## src/rtl/mix_columns_seq.sv

```systemverilog
// Iterative AES MixColumns engine: accepts a 128-bit state, transforms one column
// per clock through a shared GF(2^8) datapath, and presents the result over valid/ready.
module mix_columns_seq (
    input  logic         clk,
    input  logic         rst,
    input  logic         in_valid,
    output logic         in_ready,
    input  logic [127:0] data_in,
    output logic         out_valid,
    input  logic         out_ready,
    output logic [127:0] data_out
);

    typedef enum logic [1:0] {
        IDLE,
        BUSY,
        DONE
    } state_t;

    state_t       state_q, state_d;
    logic [1:0]   col_q, col_d;
    logic [127:0] data_q, data_d;
    logic [127:0] result_q, result_d;
    logic [31:0]  colIn;
    logic [31:0]  colOut;

    function automatic logic [7:0] xtime(input logic [7:0] x);
        xtime = {x[6:0], 1'b0} ^ (x[7] ? 8'h1B : 8'h00);
    endfunction

    function automatic logic [31:0] mixColumn(input logic [31:0] c);
        logic [7:0] a0, a1, a2, a3;
        a0 = c[31:24];
        a1 = c[23:16];
        a2 = c[15:8];
        a3 = c[7:0];
        mixColumn[31:24] = xtime(a0) ^ (xtime(a1) ^ a1) ^ a2 ^ a3;
        mixColumn[23:16] = a0 ^ xtime(a1) ^ (xtime(a2) ^ a2) ^ a3;
        mixColumn[15:8]  = a0 ^ a1 ^ xtime(a2) ^ (xtime(a3) ^ a3);
        mixColumn[7:0]   = (xtime(a0) ^ a0) ^ a1 ^ a2 ^ xtime(a3);
    endfunction

    // Column 0 occupies the most significant word of the state.
    always_comb begin
        colIn = data_q[127:96];
        case (col_q)
            2'd0:    colIn = data_q[127:96];
            2'd1:    colIn = data_q[95:64];
            2'd2:    colIn = data_q[63:32];
            default: colIn = data_q[31:0];
        endcase
        colOut = mixColumn(colIn);
    end

    always_comb begin
        state_d  = state_q;
        col_d    = col_q;
        data_d   = data_q;
        result_d = result_q;
        case (state_q)
            IDLE: begin
                if (in_valid) begin
                    data_d  = data_in;
                    col_d   = 2'd0;
                    state_d = BUSY;
                end
            end
            BUSY: begin
                case (col_q)
                    2'd0:    result_d[127:96] = colOut;
                    2'd1:    result_d[95:64]  = colOut;
                    2'd2:    result_d[63:32]  = colOut;
                    default: result_d[31:0]   = colOut;
                endcase
                if (col_q == 2'd3) begin
                    col_d   = 2'd0;
                    state_d = DONE;
                end else begin
                    col_d = col_q + 2'd1;
                end
            end
            DONE: begin
                if (out_ready) begin
                    state_d = IDLE;
                end
            end
            default: state_d = IDLE;
        endcase
    end

    always_ff @(posedge clk or posedge rst) begin
        if (rst) begin
            state_q  <= IDLE;
            col_q    <= 2'd0;
            data_q   <= 128'h0;
            result_q <= 128'h0;
        end else begin
            state_q  <= state_d;
            col_q    <= col_d;
            data_q   <= data_d;
            result_q <= result_d;
        end
    end

    assign in_ready  = (state_q == IDLE);
    assign out_valid = (state_q == DONE);
    assign data_out  = result_q;

endmodule

```

## config.mk

```make
export PLATFORM = ihp-sg13g2
export DESIGN_NAME = mix_columns_seq
export DESIGN_NICKNAME = d
export VERILOG_FILES = /design/src/rtl/mix_columns_seq.sv
export SDC_FILE = /design/constraint.sdc
export NUM_CORES = 1
export LEC_CHECK = 0
export BUFFER_PORTS_ARGS = -buffer_cell sg13g2_buf_4
export CAP_MARGIN = 20
export CORE_UTILIZATION = 40
export CTS_CLUSTER_SIZE = 4
export DETAILED_ROUTE_END_ITERATION = 16
export PLACE_DENSITY_LB_ADDON = 0.1
export SKIP_LAST_GASP = 1
export SYNTH_ARGS = -nofsm -noshare
export SYNTH_HDL_FRONTEND = slang
export SYNTH_SLANG_ARGS = --single-unit
export TNS_END_PERCENT = 10
```

## constraint.sdc

```tcl
create_clock -name clk -period 10.9 [get_ports clk]
set_input_delay 3.27 -clock clk [delete_from_list [all_inputs] [get_ports clk]]
set_output_delay 3.27 -clock clk [all_outputs]
set_load 0.01 [all_outputs]
```

==> metrics.txt <==
run status finished, violations left; violated checks max-fanout violations; port bufs 261; source of the worst hold timing path data_out[49]; clock latency of the later-clocked register in the worst-skew pair approximately 400 ps; vias in the first global route 8476; number of nets in the layout around 1400; via count 7552; Setup Viol. Count Final 0; initial standard-cell utilization of the core roughly two fifths; Worst Tran Pin Value 442 ps; element type at the critical path start primary input; global routing usage summed across all routing layers 8.64%; crit end category async pin; max_slew headroom 82.4%; Clock H-tree levels 4; Max Slew Vio Count 0; cells along the critical path buf_4, inv_1, buf_1, buf_1, buf_1, buf_1, buf_1, buf_1; Routed WL per cell 35.6 um; number of buffers inserted for hold repair after clock tree synthesis 0; minimum clock period after layout 4520 ps; WP data arrival about 4700 ps; synthesized cell area 20700 um^2; number of max-cap violations 0; most instantiated flip-flop cell in the synthesis netlist sg13g2_dfrbpq_1; count of cells resized by post-cts repair 0; post-detailed-placement half-perimeter wirelength 36600 um; total clock buffers created by CTS 82; Worst R2R Path Depth 9; filler cell count in the final layout 2463; total overflow reported by the global router 0; portion of the clock cycle consumed by the worst path in the final layout 41.4%; number of warnings issued by yosys 1; post-CTS setup repair buffer count 0; r2r endpoint data_out[25]; routability cong. 0.548; Max Clock Skew 18.2 ps; pins over their fanout limit 1; flip-flop and latch count after synthesis 260; critical path required time 11110 ps; number of instances in the synthesized netlist between 800 and 900; end of the worst hold path data_out[49]; cell depth of the worst hold path 2; most common cell after layout, fill and taps aside sg13g2_buf_4; starting DRC count in detailed routing 310; Root Buffer sg13g2_buf_8; layout overhead on the synthesized area 40.9%; row count 59; most frequent cells in the layout 261 x sg13g2_buf_4, 260 x sg13g2_dfrbpq_1, 136 x sg13g2_mux2_1; largest stage delay on the critical path 270 ps; proportion of layout cells with a drive suffix above 1 between 20 and 30%; startpoint of the most critical register-to-register path col_q[0]; highest fanout seen on the critical path 8; diode insertion count for antenna repair 0; CP top delay family buffers and inverters; ports placed on the boundary approximately 260; remaining routing DRC violations 0; Hold Vio Cnt, Final 0; Worst R2R Setup Slack 8320 ps; placeable core region 50600 um^2; largest net degree at the start of global routing 17; Max clock buf depth 3; cell with the most instances on the worst path sg13g2_buf_1; CP Class in -> async; Synth Net Count 987; final total negative setup slack 0 ps; worst path buffer plus inverter count 8; Via-to-Cell Ratio ~5.9; Clock Sink Count 260; die extent in y 262 um; Syn Area/Cell 24.2 um^2; initial antenna violation count 0; Die Outline Area slightly below 70000 um^2; Unique masters post-synth 19; final WL 45300 um; achievable frequency 221 MHz; ANT nets after route 0; clock tree from TritonCTS done; RSZ-0062 raised after global routing false; min-delay worst type reg -> reg; cell with the largest stage delay on the worst path sg13g2_buf_1; global-route wire length before repair 66700 um; clock edge transition at the registers on the reported setup and hold paths roughly 20 ps; drt pass-1 iters 4; area of the multi-input gates 7410 um^2; Well Taps 0; Sequential Area 12700 um^2; fraction of the yosys area taken by sequential cells about three fifths; width of the die around 260 um
[sequential cells by signal (all words and copies together), names as in the netlist]
| name | flops |
|---|---|
| col_q | 2 |
| data_out | 128 |
| data_q | 128 |
| state_q | 2 |
[logic make-up after synthesis]
logic type             count (synthesis)  share of synthesized area, %
multiplexers                         168                          17.8
AO/OA/AOI/OAI                        124                          5.45
buffers and inverters                 57                          2.61
XOR/XNOR                             110                          7.72
flip-flops                           260                          61.6
AND/OR/NAND/NOR                      136                          4.85
[worst min-delay path, cell delays in order, from the launching register on]
cell             delay (ps)
sg13g2_dfrbpq_1         170
sg13g2_nand2_1           40
sg13g2_o21ai_1           40
[worst max path at each step]
stage / start / to / slack [ps] / cells past startpoint
after floorplan: rst / col_q[0] / 3030 / 1
after global placement: rst / data_out[87] / 5990 / 8
after detailed placement: rst / data_out[87] / 5990 / 8
after global routing: rst / data_out[89] / 6280 / 8
final: rst / data_out[122] / 6380 / 8
after CTS: rst / data_out[91] / 6410 / 8
[final cells by class]
class,instances,area share (%)
multi-input combinational,538,25.4
inverter,3,0.0560
sequential,260,43.7
timing repair buffer,373,15.8
clock buffer,97,15.0
[synthesized netlist by cell type, types with 2 or more instances]
| cell type | n | share of area [%] |
|---|---|---|
| sg13g2_dfrbpq_1 | 260 | 62 |
| sg13g2_mux2_1 | 136 | 12 |
| sg13g2_nand2_1 | 125 | 4.4 |
| sg13g2_o21ai_1 | 123 | 5.4 |
| sg13g2_xnor2_1 | 87 | 6.1 |
| sg13g2_buf_1 | 45 | 1.6 |
| sg13g2_mux4_1 | 32 | 5.9 |
| sg13g2_xor2_1 | 23 | 1.6 |
| sg13g2_buf_2 | 4 | 0.18 |
| sg13g2_nand2b_1 | 4 | 0.18 |
| sg13g2_buf_8 | 3 | 0.34 |
| sg13g2_inv_1 | 3 | 0.079 |
| sg13g2_nor2_1 | 3 | 0.11 |
| sg13g2_buf_16 | 2 | 0.44 |
[metrics by stage]
stage	instances	utilization, %	hold WS [ps]	instance area (um^2)	setup WS, ps
final	1271	57.6	282	29100	6380
after global routing	1271	57.6	299	29100	6280
after CTS	1271	57.6	285	29100	6410
after detailed placement	1174	48.9	278	24800	5990
after global placement	1174	48.9	278	24800	5990
after floorplan	855	-	288	20700	3030
[routing by layer]
metal | vias to the layer above | GRT usage, % | wire, um
Metal1 | 4031 | - | -
Metal2 | 3460 | 19.9 | 22800
Metal3 | 57 | 15.1 | 22000
Metal5 | - | 0 | 45
Metal4 | 4 | 0 | 380
Power is not shown: default switching activity piles up to over one toggle a cycle in this logic, so the estimate is an artifact.
